<file path="src/rtl/reg4_bank_arbiter_pkg.sv">
// Shared sizing and the 2-bit index type used for register addresses and the
// round-robin pointer.
package reg4_bank_arbiter_pkg;
  localparam int WIDTH    = 4;
  localparam int NUM_REQ  = 4;
  localparam int NUM_REGS = 4;

  typedef logic [1:0] idx_t;
endpackage

</file>
<file path="src/rtl/reg4_en.sv">
// One bank register: async reset, synchronous clear, write enable.
module reg4_en #(
  parameter int W = 4
) (
  input  logic         clk,
  input  logic         rst,
  input  logic         clr,
  input  logic         en,
  input  logic [W-1:0] d,
  output logic [W-1:0] q
);
  always_ff @(posedge clk or posedge rst) begin
    if (rst)      q <= '0;
    else if (clr) q <= '0;
    else if (en)  q <= d;
  end
endmodule

</file>
<file path="src/rtl/reg4_bank_arbiter.sv">
// Four-register bank shared by four requesters through a round-robin arbiter;
// one access per cycle, results registered alongside the one-hot grant.
module reg4_bank_arbiter
  import reg4_bank_arbiter_pkg::*;
#(
  parameter int NUM_REQ = reg4_bank_arbiter_pkg::NUM_REQ,
  parameter int WIDTH   = reg4_bank_arbiter_pkg::WIDTH
) (
  input  logic                        clk,
  input  logic                        rst,
  input  logic                        clr,
  input  logic [NUM_REQ-1:0]          req,
  input  logic [NUM_REQ-1:0]          we,
  input  logic [2*NUM_REQ-1:0]        addr,
  input  logic [WIDTH*NUM_REQ-1:0]    wdata,
  output logic [NUM_REQ-1:0]          gnt,
  output logic [WIDTH-1:0]            rdata,
  output logic                        rvalid,
  output logic [NUM_REGS*WIDTH-1:0]   reg_q
);
  typedef struct packed {
    logic             we;
    idx_t             addr;
    logic [WIDTH-1:0] wdata;
  } acc_t;

  acc_t [NUM_REQ-1:0]               acc;
  acc_t                             sel;
  logic [NUM_REQ-1:0]               elig;
  logic [NUM_REGS-1:0][WIDTH-1:0]   bank_q;
  idx_t                             ptr, win, cand;
  logic                             hit, go, wr;

  genvar gi;
  generate
    for (gi = 0; gi < NUM_REQ; gi++) begin : g_acc
      assign acc[gi].we    = we[gi];
      assign acc[gi].addr  = addr[2*gi +: 2];
      assign acc[gi].wdata = wdata[WIDTH*gi +: WIDTH];
    end
  endgenerate

  // A requester whose grant is showing this cycle sits out one arbitration.
  assign elig = req & ~gnt;

  // Scan from the farthest offset back to ptr so the nearest eligible wins.
  always_comb begin
    hit  = 1'b0;
    win  = ptr;
    cand = ptr;
    for (int k = NUM_REQ-1; k >= 0; k--) begin
      cand = ptr + idx_t'(k);
      if (elig[cand]) begin
        hit = 1'b1;
        win = cand;
      end
    end
  end

  assign sel = acc[win];
  assign go  = hit & ~clr;
  assign wr  = go & sel.we;

  generate
    for (gi = 0; gi < NUM_REGS; gi++) begin : g_bank
      reg4_en #(.W(WIDTH)) u_reg (
        .clk (clk),
        .rst (rst),
        .clr (clr),
        .en  (wr && (sel.addr == idx_t'(gi))),
        .d   (sel.wdata),
        .q   (bank_q[gi])
      );
    end
  endgenerate

  assign reg_q = bank_q;

  // Reads capture the pre-edge register value; rdata holds between reads.
  always_ff @(posedge clk or posedge rst) begin
    if (rst) begin
      gnt    <= '0;
      rdata  <= '0;
      rvalid <= 1'b0;
      ptr    <= '0;
    end else begin
      gnt    <= '0;
      rvalid <= 1'b0;
      if (go) begin
        gnt[win] <= 1'b1;
        ptr      <= win + idx_t'(1);
        if (!sel.we) begin
          rdata  <= bank_q[sel.addr];
          rvalid <= 1'b1;
        end
      end
    end
  end
endmodule
</file>
<file path="config.mk">
export PLATFORM = asap7
export DESIGN_NAME = reg4_bank_arbiter
export DESIGN_NICKNAME = d
export VERILOG_FILES = /design/src/rtl/reg4_bank_arbiter_pkg.sv /design/src/rtl/reg4_en.sv /design/src/rtl/reg4_bank_arbiter.sv
export SDC_FILE = /design/constraint.sdc
export NUM_CORES = 1
export LEC_CHECK = 0
export BUFFER_PORTS_ARGS = -buffer_cell BUFx2_ASAP7_75t_R
export CAP_MARGIN = 20
export CORE_MARGIN = 1.5
export CORE_UTILIZATION = 39
export CORNER = TC
export DETAILED_ROUTE_END_ITERATION = 16
export MAX_ROUTING_LAYER = M5
export SLEW_MARGIN = 20
export SYNTH_ARGS = -nofsm -noshare
export SYNTH_HDL_FRONTEND = slang
export SYNTH_SLANG_ARGS = --single-unit
</file>
<file path="constraint.sdc">
# times in ps, capacitances in fF
create_clock -name clk -period 400 [get_ports clk]
set_clock_uncertainty 10 [all_clocks]
set_input_delay 20 -clock clk [delete_from_list [all_inputs] [get_ports clk]]
set_output_delay 20 -clock clk [all_outputs]
set_load 0.5 [all_outputs]
</file>
Yosys cells after proc, flatten, opt, wreduce, memory -nomap -nowiden --
Index checks and enable logic that the tools add are counted.
Storage, ports and cells: register bits after elaboration 27, bits of input ports 35, output and inout port bits 25, logic and storage cells 72
Operators by class: add/sub/neg operators 4, magnitude comparators 7, equal/unequal tests 3, mux-type cells 33, bitwise operators 6, reduce and logical (&&, ||, !) cells 11
Operators by type and width (count):
- 4-bit two-way mux | 10
- 2-bit by 3-bit less-than comparator with 1-bit output (second input constant) | 6
- 7-bit binary-select mux with 2-bit select | 1
- 1-bit two-way mux | 11
- 1-bit binary-select mux with 2-bit select | 4
- 4-bit binary-select mux with 2-bit select | 1
- 2-bit two-way mux | 4
- 2-bit nonzero test | 4
- 7-bit two-way mux | 1
- 1-bit logical AND | 5
- 2-bit by 1-bit adder with 2-bit output (second input constant) | 2
- 2-bit adder (second input constant) | 2
- 4-bit bitwise AND | 1
- 2-bit == test (second input constant) | 2
- 4-bit inverter | 1
- 1-bit bitwise AND | 2
- 1-bit demux with 2-bit select | 1
- 2-bit by 1-bit == test with 1-bit output (second input constant) | 1
- 2-bit by 1-bit greater-or-equal comparator with 1-bit output (second input constant) | 1
- 2-bit zero test | 1
- 1-bit inverter | 2
- 2-bit AND reduction | 1

Depth between registers and ports, before layout --
Gate-level depths: netlist (run 1).
depth in word-level cells 14, mapped depth 12

Modules after synthesis --
Synthesis (run 1) repeated with hierarchy kept, for this count alone.
Unflattened totals: cells, all modules 250, area, all modules 30.501 um^2
By module, submodules not included:
- reg4_bank_arbiter | times used 1, cells an instance 158, area an instance 18.138 um^2, sequential area each 4.170 um^2
- reg4_en | times used 4, cells an instance 23, area an instance 3.091 um^2, sequential area each 1.516 um^2

Least setup slack after synthesis (run 1) --
Ideal clock, no wire load.
path kind reg-to-reg, start point register gnt[1], end point register g_bank[2].u_reg.q[0], library setup time 8.5 ps, arrival time 356.4 ps, data required time 381.5 ps, slack 25.1 ps, cell stages (with the launch flop) 10, buffers on the path 1, clock period less this slack 374.9 ps, cell sequence DFFASRHQNx1 > AND2x4 > OA221x2 > OA21x2 > OA211x2 > OR4x1 > BUFx6f > OR3x1 > AND3x1 > AO21x2
On the way: longest elaborated chain between the ends 13, elaborated cells on any way between the ends 27, those cells by class eq/ne (1); mux (20); bitwise (4); reduce/logical (2)
RTL lines:
- from (decl) | line reg4_bank_arbiter.sv:16 | output logic [NUM_REQ-1:0] gnt,
- from (signal assigned) | line reg4_bank_arbiter.sv:82 | gnt <= '0;
- from (signal assigned) | line reg4_bank_arbiter.sv:87 | gnt <= '0;
- from (signal, indexed assignment) | line reg4_bank_arbiter.sv:90 | gnt[win] <= 1'b1;
- 4-bit inverter * | line reg4_bank_arbiter.sv:44 | assign elig = req & ~gnt;
- 4-bit bitwise AND * | line reg4_bank_arbiter.sv:44
- 1-bit binary-select mux with 2-bit select | line reg4_bank_arbiter.sv:53 | if (elig[cand]) begin
- 1-bit two-way mux (not written as such) | line reg4_bank_arbiter.sv:53
- 2-bit two-way mux (4 in series) | line reg4_bank_arbiter.sv:53
- 7-bit binary-select mux with 2-bit select | line reg4_bank_arbiter.sv:60 | assign sel = acc[win];
- 7-bit two-way mux (not written as such) | line reg4_bank_arbiter.sv:60
- 2-bit == test or 1-bit bitwise AND (tied branches) | line reg4_bank_arbiter.sv:70, reg4_bank_arbiter.sv:62
- 1-bit logical AND | line reg4_bank_arbiter.sv:70 | .en (wr && (sel.addr == idx_t'(gi))),
- 2-bit nonzero test (no source line)
- to (signal assigned) | line reg4_en.sv:13 | if (rst) q <= '0;
- to (signal assigned) | line reg4_en.sv:14 | else if (clr) q <= '0;
- to (signal assigned) | line reg4_en.sv:15 | else if (en) q <= d;
- to (decl) | line reg4_en.sv:10 | output logic [W-1:0] q
Every way passes the cells marked *; elsewhere a longest branch is shown, timed or not. The select of a mux whose other input is x is not followed. A chain may end at the register's enable or synchronous reset.

Worst setup path after layout (run 1) --
start point register gnt[2], end point register g_bank[0].u_reg.q[1]
On the way: longest elaborated chain between the ends 13, elaborated cells on any way between the ends 27, those cells by class mux (20); bitwise (4); reduce/logical (3)
RTL lines (line):
- 4-bit inverter * | reg4_bank_arbiter.sv:44
- 4-bit bitwise AND * | reg4_bank_arbiter.sv:44
- 1-bit binary-select mux with 2-bit select | reg4_bank_arbiter.sv:53
- 1-bit two-way mux (not written as such) | reg4_bank_arbiter.sv:53
- 2-bit two-way mux (4 in series) | reg4_bank_arbiter.sv:53
- 7-bit binary-select mux with 2-bit select | reg4_bank_arbiter.sv:60
- 7-bit two-way mux (not written as such) | reg4_bank_arbiter.sv:60
- 1-bit bitwise AND or 2-bit zero test (tied branches) | reg4_bank_arbiter.sv:62, reg4_bank_arbiter.sv:70
- 1-bit logical AND | reg4_bank_arbiter.sv:70
- 2-bit nonzero test (no source line)
- to (signal assigned) | reg4_en.sv:13
- to (signal assigned) | reg4_en.sv:14
- to (signal assigned) | reg4_en.sv:15
- to (decl) | reg4_en.sv:10
Marks and branches as above.

==> reports/metrics.yaml, run 1 <==
wl_m4_microns: 79
end_kind: "register"
drv_cap: 0
area_growth_pct: 30.93
vdd_ir_drop_max_uv: 3634
grtUsageTotal: 0.08243
wl_m3_microns: 303
final_cell_mix: "BUFx2 (66), INVx1 (30), DFFASRHQNx1 (27), TIEHIx1 (27), AND2x2 (19)"
nFillCells: 401
slew_headroom: 0.7014
grt_pass1_vias: 2179
powerDensity_nw_per_um2: 15720
cts.clk_slew.worst_paths_ps: 46
netlist_instances: 204
synth_warnings: 1
nNetsFinal: 337
power_leakage_nw: 26.03
cpMostUsedCell: "OA211x2"
synth.avg_cell_area_sq_um: 0.1331
utilization: 0.5277
cts_buffers: 3
wl_per_cell_microns: 1.806
critPathKind: "reg -> reg"
synth_area_leader_cell: "DFFASRHQNx1"
finalWirelength_microns: 652
cp.buffers_inverters: 1
rsz0062_at_grt: "yes"
hold_viol: 0
period_minus_slack_ps: 394.3
diodes: 0
gp_congestion: 0.5527
drc: 0
cts-root-buf: "BUFx2"
crit_required_ps: 440
period_share: 0.9857
worst_pin_slew_ps: 95.56
critPathMaxFanout: 10
cp.arrival_ps: 434
dr.pass1.iters: 5
dieArea_sq_um: 128.7
die-width_microns: 11.34
worstPathCellList: "NAND3x1 > OA211x2 > OA21x2 > OA211x2 > OR4x1 > BUFx6f > OR3x1 > AND3x1 > AO21x2"
port_buffers: 59
drv_slew: 0
status: "finished clean"
m2_length_microns: 238
yosysTopAreaCellShare: 0.3770
critPathTopFamily: "compound AO/OA/AOI/OAI gates"
drive_above_1_share: 0.4784
yosysUniqueCellTypes: 32
clock_latency_ps: 52
fin_area_sq_um: 35.55
hpwl_microns: 534.2
rows: 30
hold_class: "in -> async"
overflow: 0
cts.sinks: 27
core_area_sq_um: 67.36
drt-initial-drc-count: 69
cts_max_level: 1
seqCellArea_sq_um: 10.24
r2r_start: "gnt[2]$_DFF_PP0_"
cpPeakStageDelay_ps: 83
multi_input_area_sq_um: 14.68
avgViaCountPerCell: 6.274
final_common_cell: "BUFx2"
crit_path_start_kind: "register"
die_h_microns: 11.34
setup_viol: 0
clockBufferDepth: 2
cts_tree: "built"
grt_max_degree: 28
vias: 2265
start_util: 0.4030
cp-startpoint: "gnt[2]$_DFF_PP0_"
ant_nets: 0
grt_first_pass_wirelength_mm: 1.044
slowest_stage: "DFFASRHQNx1"
yosysSeqAreaShare: 0.3770
ys_ff_latch: 27
clock.fmax_mhz: 2536
place_area_sq_um: 34.42
yosys-top-cells-area: "DFFASRHQNx1 (38%), AND2x2 (6.1%), OA211x2 (5.6%)"
syn-cell-area_sq_um: 27.15
ios: 60
path summary, 6_finish.rpt:
kind	slack, ps	depth (start not counted)	end
max in group asynchronous	328	6	g_bank[2].u_reg.q[2]$_DFFE_PP0P_
worst max-delay path	6	9	g_bank[0].u_reg.q[1]$_DFFE_PP0P_
worst min-delay path	3	5	rdata[2]$_DFFE_PP0P_
worst max register to register	6	9	g_bank[0].u_reg.q[1]$_DFFE_PP0P_
min in group clk	5	5	rvalid$_DFF_PP0_
worst min register to register	46	1	rdata[2]$_DFFE_PP0P_
state kept, by name, indices dropped and copies added (netlist names):
| name | flops |
|---|---|
| rdata | 4 |
| gnt | 4 |
| g_bank.u_reg.q | 16 |
| rvalid | 1 |
| ptr | 2 |
cells in the mapped netlist:
cell type / count
AO21x2: 9
DFFASRHQNx1: 27
OR2x2: 1
NAND2x2: 3
NAND2x1: 11
INVx1: 30
BUFx2: 6
NAND3x1: 1
OR3x1: 2
AO221x1: 9
NOR3x1: 2
AO22x1: 1
OAI21x1: 2
AOI211x1: 2
AND3x1: 10
AND4x1: 2
OA21x2: 12
AO21x1: 16
TIEHIx1: 1
OA211x2: 13
AOI21x1: 3
AO32x1: 3
BUFx6f: 3
OA22x2: 2
AND2x4: 1
XNOR2x2: 1
NOR2x1: 5
OA221x2: 1
AOI22x1: 4
OR4x1: 1
INVx2: 1
AND2x2: 19
final cells by class:
class                           instances  area share
Tie cell                               27     0.03322
Inverter                               31     0.03856
Tap cell                               60     0.04922
Multi-Input combinational cell        136      0.4130
Timing Repair Buffer                   76      0.1698
Clock buffer                            4    0.008203
Sequential cell                        27      0.2879
per-stage QoR:
stage	setup TNS [ps]	std cells	hold slack (ps)	power [mW]	setup slack (ps)
after floorplan	0	230	41.66	0.4383	25.10
after global placement	0	349	47.37	0.5190	16.87
after detailed placement	0	349	47.97	0.5185	14.39
after global routing	-6.999	361	3.040	0.5875	-2.493
final	0	361	3.468	0.5589	5.704
after CTS	0	353	3.380	0.5511	8.044
cell families (layout without fill, tap and decap cells):
group / after synthesis / after routing / synth area share
AOI/OAI and AO/OA: 77 / 77 / 0.3276
other: 1 / 27 / 0.001611
buffers and inverters: 40 / 111 / 0.08271
and+or+nand+nor: 58 / 58 / 0.2052
DFF: 27 / 27 / 0.3770
xor gates and xnor gates: 1 / 1 / 0.005908
worst min-delay path, cell delays in order:
cell	delay [ps]
BUFx2	15
BUFx2	17
BUFx2	17
INVx1	10
BUFx6f	22
power breakdown:
| part | leakage, nW | switching, mW | internal [mW] | total (mW) |
|---|---|---|---|---|
| Sequential | 4.12 | 0.0220 | 0.111 | 0.133 |
| Combinational | 21.6 | 0.197 | 0.195 | 0.392 |
| Clock | 0.273 | 0.0235 | 0.0103 | 0.0338 |
| Total | 26.0 | 0.242 | 0.317 | 0.559 |
metal layers:
layer	global-route usage	vias up	share of wire
M1	-	883	-
M4	0.02427	25	0.12
M7	-	-	0
M6	-	0	0
M2	0.1396	1198	0.37
M3	0.1237	159	0.46
M5	0.02145	0	0.048
repair_timing:
action                                  CTS  global route
gates resized for setup                   0             1
hold buffers                              0             3
endpoints found under the hold margin     0             7
endpoints found under the setup margin    0             6
setup buffers                             0             3
No activity file was read; power rests on OpenSTA's default activity.
==> run 2, diff against run 1 <==
CORE_MARGIN = 2   (was 1.5)
SLEW_MARGIN = 25   (was 20)
==> reports/metrics.yaml, run 2 (same netlist as run 1, synthesis figures left out) <==
grt_first_pass_wirelength_mm: 1.056
cp.arrival_ps: 415
period_minus_slack_ps: 386.9
worstHoldStart: "we[2]"
overflow: 0
wl_m3_microns: 326
hold_depth: 5
critPathMaxFanout: 10
dp_slack_ps: 16.73
end_kind: "register"
largest_register_ffs: 16
hold_class: "in -> reg"
drc: 0
nNetsFinal: 341
critPathKind: "reg -> reg"
cts_resized: 0
cts.sinks: 27
setup_viol: 0
grt_max_degree: 28
rr_endpoint: "g_bank[1].u_reg.q[0]$_DFFE_PP0P_"
cts-root-buf: "BUFx2"
crit_path_start_kind: "register"
seqCellArea_sq_um: 10.24
top_register: "g_bank.u_reg.q"
cpMostUsedCell: "OA211x2"
status: "finished clean"
port_buffers: 59
slew_headroom: 0.6065
clockBufferDepth: 2
drt-initial-drc-count: 71
dr.pass1.iters: 3
crit_required_ps: 428
cts_max_level: 1
period_share: 0.9671
m2_length_microns: 264
power_leakage_nw: 26.20
setup_tns_ps: 0
dieArea_sq_um: 152.4
powerDensity_nw_per_um2: 16120
r2r_start: "gnt[2]$_DFF_PP0_"
die-width_microns: 12.34
drv_slew: 0
vias: 2300
final_common_cell: "BUFx2"
worstPathCellList: "NAND2x1 > OA221x2 > OA21x2 > OA211x2 > OR4x1 > BUFx6f > NAND2x2 > OA211x2 > AO21x1"
vdd_ir_drop_max_uv: 3526
start_util: 0.4057
rrSetupSlack_ps: 13
area_growth_pct: 31.52
wl_per_cell_microns: 1.948
cts.clk_slew.worst_paths_ps: 46
rsz0062_at_grt: "no"
slowest_stage: "DFFASRHQNx1"
drive_above_1_share: 0.4820
rows: 30
hpwl_microns: 552.6
core_area_sq_um: 66.92
cts_tree: "built"
diodes: 0
grtUsageTotal: 0.07057
avgViaCountPerCell: 6.301
multi_input_area_sq_um: 14.81
clock.fmax_mhz: 2585
reg_top3: "g_bank.u_reg.q (16), gnt (4), rdata (4)"
finalWirelength_microns: 711
clock_latency_ps: 52
gp_congestion: 0.5910
cpPeakStageDelay_ps: 81
worstHoldEndpoint: "rvalid$_DFF_PP0_"
setup_ws_ps: 13.14
grt_pass1_vias: 2111
wl_m4_microns: 95
cts_buffers: 3
die_h_microns: 12.34
ant_nets: 0
worst_pin_slew_ps: 125.9
drv_cap: 0
nFillCells: 397
rr_worst_depth: 9
final_cell_mix: "BUFx2 (65), INVx1 (29), DFFASRHQNx1 (27), TIEHIx1 (27), AND2x2 (19)"
hold_viol: 0
ios: 60
run 2: cell types whose count changed in the layout (fill, tap and decap cells not counted), sizes merged:
cell,previous run,this run
BUF,80,82
AO21,25,26
OA21,12,13
run 2: what timing repair did:
item | in CTS | in global routing
setup endpoints to repair | 0 | 11
hold buffers | 0 | 2
setup buffers | 0 | 7
endpoints found under the hold margin | 0 | 27
run 2: cell type report:
type,count,share of cell area
sequential,27,0.2866
timing repair buffer,78,0.1695
tie,27,0.03307
clock buffer,4,0.008167
inverter,31,0.03879
multi-input combinational,138,0.4149
tap,60,0.04900
run 2: worst max path at each step:
stage | start | to | slack, ps | cells past startpoint
after global routing | gnt[3]$_DFF_PP0_ | g_bank[1].u_reg.q[0]$_DFFE_PP0P_ | 0.5 | 10
after CTS | gnt[3]$_DFF_PP0_ | g_bank[0].u_reg.q[1]$_DFFE_PP0P_ | 11 | 9
final | gnt[2]$_DFF_PP0_ | g_bank[1].u_reg.q[0]$_DFFE_PP0P_ | 13 | 9
after detailed placement | gnt[2]$_DFF_PP0_ | g_bank[0].u_reg.q[0]$_DFFE_PP0P_ | 17 | 9
after floorplan | gnt[1]$_DFF_PP0_ | g_bank[2].u_reg.q[0]$_DFFE_PP0P_ | 25 | 9
after global placement | gnt[3]$_DFF_PP0_ | rdata[2]$_DFFE_PP0P_ | 17 | 9
run 2: where the power goes:
part	switching (mW)	leakage (nW)	internal, mW
logic	0.204	21.8	0.205
clock network	0.0241	0.273	0.0103
registers	0.0216	4.12	0.111
run 2: per-stage QoR:
step / utilization / total power [mW] / cell area (sq um) / hold WS [ps] / cells
2_1_floorplan: - / 0.4383 / 28.29 / 41.66 / 230
3_3_place_gp: 0.5148 / 0.5200 / 34.45 / 47.38 / 350
3_5_place_dp: 0.5148 / 0.5196 / 34.45 / 48.19 / 350
4_1_cts: 0.5192 / 0.5530 / 34.74 / 1.544 / 354
5_1_grt: 0.5336 / 0.6046 / 35.71 / 0.7399 / 365
6_report: 0.5336 / 0.5756 / 35.71 / 2.767 / 365
run 2: per-layer routing:
layer | up-vias | share of wire | GRT usage
M3 | 139 | 0.46 | 0.1018
M4 | 27 | 0.13 | 0.03524
M5 | 0 | 0.035 | 0.01510
M7 | - | 0 | -
M2 | 1239 | 0.37 | 0.1137
M6 | 0 | 0 | -
M1 | 895 | - | -
run 2: critical path, delay by kind of cell (launching register included):
kind	cells	cell delay, ps
flops	1	81
compound gates	5	168
buf+inv	1	26
simple gates	3	86
==> run 3, diff against run 2 <==
CELL_PAD_IN_SITES_DETAIL_PLACEMENT = 1   (was unset)
CELL_PAD_IN_SITES_GLOBAL_PLACEMENT = 2   (was unset)
CORE_UTILIZATION = 33   (was 39)
CTS_BUF_LIST = BUFx16f_ASAP7_75t_R   (was unset)
PLACE_DENSITY_LB_ADDON = 0.1   (was unset)
==> reports/metrics.yaml, run 3 (same netlist as run 1, synthesis figures left out) <==
cpPeakStageDelay_ps: 70
cts-root-buf: "BUFx16f"
end_kind: "register"
drv_cap: 0
cts_max_level: 1
cp.arrival_ps: 409
drt-initial-drc-count: 95
place_area_sq_um: 34.63
ant_nets: 0
cts.clk_slew.worst_paths_ps: 16
hold_viol: 9
drc: 0
powerDensity_nw_per_um2: 16910
drv_slew: 0
period_minus_slack_ps: 386.1
nNetsFinal: 330
cp-startpoint: "gnt[1]$_DFF_PP0_"
avgViaCountPerCell: 6.250
overflow: 0
critPathMaxFanout: 10
cts.sinks: 27
worst_pin_slew_ps: 120.8
grtUsageTotal: 0.07045
reg_top3: "g_bank.u_reg.q (16), gnt (4), rdata (4)"
cp.buffers_inverters: 1
status: "finished with violations"
final_cell_mix: "BUFx2 (59), INVx1 (29), DFFASRHQNx1 (27), TIEHIx1 (27), AND2x2 (19)"
crit_path_start_kind: "register"
final_common_cell: "BUFx2"
setup_tns_ps: 0
worstPathCellList: "AND2x4 > OA221x2 > OA21x2 > OA211x2 > OR4x1 > BUFx6f > OR3x1 > AND3x1 > AO21x2"
rr_worst_depth: 9
clock_latency_ps: 38
rows: 33
die_h_microns: 13.07
dieArea_sq_um: 170.8
fin_area_sq_um: 35.69
clockBufferDepth: 2
critPathKind: "reg -> reg"
nFillCells: 552
period_share: 0.9652
setup_viol: 0
r2r_start: "gnt[1]$_DFF_PP0_"
grt_pass1_vias: 2201
hold_buffers: 0
clock.fmax_mhz: 2590
cts_setup_buffers: 0
rrSetupSlack_ps: 14
grt_first_pass_wirelength_mm: 1.148
power_leakage_nw: 26.42
crit_required_ps: 423
cts_tree: "built"
cts_resized: 0
rr_endpoint: "g_bank[0].u_reg.q[1]$_DFFE_PP0P_"
critPathTopFamily: "compound AO/OA/AOI/OAI gates"
cts_buffers: 3
largest_register_ffs: 16
dpl.cell_count: 356
wl_per_cell_microns: 2.061
slew_headroom: 0.6224
area_growth_pct: 31.47
start_util: 0.3379
vias: 2250
slowest_stage: "DFFASRHQNx1"
holdWs_ps: -3.227
hpwl_microns: 611.4
die-width_microns: 13.07
gp_congestion: 0.6052
critical_path_depth: 9
hold_class: "in -> async"
port_buffers: 59
violations: "negative hold slack"
fin_cells: 360
finalWirelength_microns: 742
grt_max_degree: 28
dr.pass1.iters: 4
core_area_sq_um: 80.35
vdd_ir_drop_max_uv: 3487
top_register: "g_bank.u_reg.q"
ios: 60
rsz0062_at_grt: "no"
drive_above_1_share: 0.4660
cp-endpoint: "g_bank[0].u_reg.q[1]$_DFFE_PP0P_"
diodes: 0
-- run 3: changes by cell type in the layout (fill, tap and decap cells not counted), sizes merged --
cell	previous run	this run
AO21	26	25
BUF	82	72
INV	31	32
OA21	13	12
-- run 3: worst min-delay path by stage --
stage	cells after the start	slack [ps]	end
2_1_floorplan	1	42	g_bank[0].u_reg.q[0]$_DFFE_PP0P_
3_3_place_gp	1	47	rdata[3]$_DFFE_PP0P_
3_5_place_dp	1	48	rdata[2]$_DFFE_PP0P_
4_1_cts	5	28	rvalid$_DFF_PP0_
5_1_grt	2	2	gnt[3]$_DFF_PP0_
6_report	2	-3	g_bank[3].u_reg.q[3]$_DFFE_PP0P_
-- run 3: layout make-up --
| class | count | area, sq um | share of cell area |
|---|---|---|---|
| Multi-Input combinational cell | 136 | 14.62 | 0.4097 |
| Sequential cell | 27 | 10.24 | 0.2868 |
| Timing Repair Buffer | 69 | 5.293 | 0.1483 |
| Tap cell | 66 | 1.925 | 0.05392 |
| Inverter | 31 | 1.385 | 0.03881 |
| Tie cell | 27 | 1.181 | 0.03309 |
| Clock buffer | 3 | 0.9623 | 0.02696 |
| Clock inverter | 1 | 0.08748 | 0.002451 |
-- run 3: metal layers --
layer	share of wire	wire, microns	track usage	vias to the layer above
M7	0	0	-	-
M6	0	0	-	0
M5	0.055	41	0.01992	0
M4	0.12	92	0.03175	28
M3	0.43	317	0.09648	114
M2	0.39	291	0.1185	1239
M1	-	-	-	869
-- run 3: power breakdown --
group          switching [mW]  leakage [nW]  internal (mW)  total [mW]
registers              0.0214          4.12          0.112       0.134
logic                   0.200          20.7          0.186       0.386
clock network          0.0304          1.64         0.0534      0.0838
total                   0.252          26.4          0.352       0.604
-- run 3: through the flow --
step	util	hold slack [ps]	power, mW	setup slack [ps]
floorplan	-	41.66	0.4383	25.10
global placement	0.4310	47.28	0.5249	17.55
detailed placement	0.4310	48.41	0.5269	14.00
CTS	0.4440	27.68	0.6111	13.58
global route	0.4442	1.617	0.6351	3.579
finish	0.4442	-3.227	0.6036	13.90
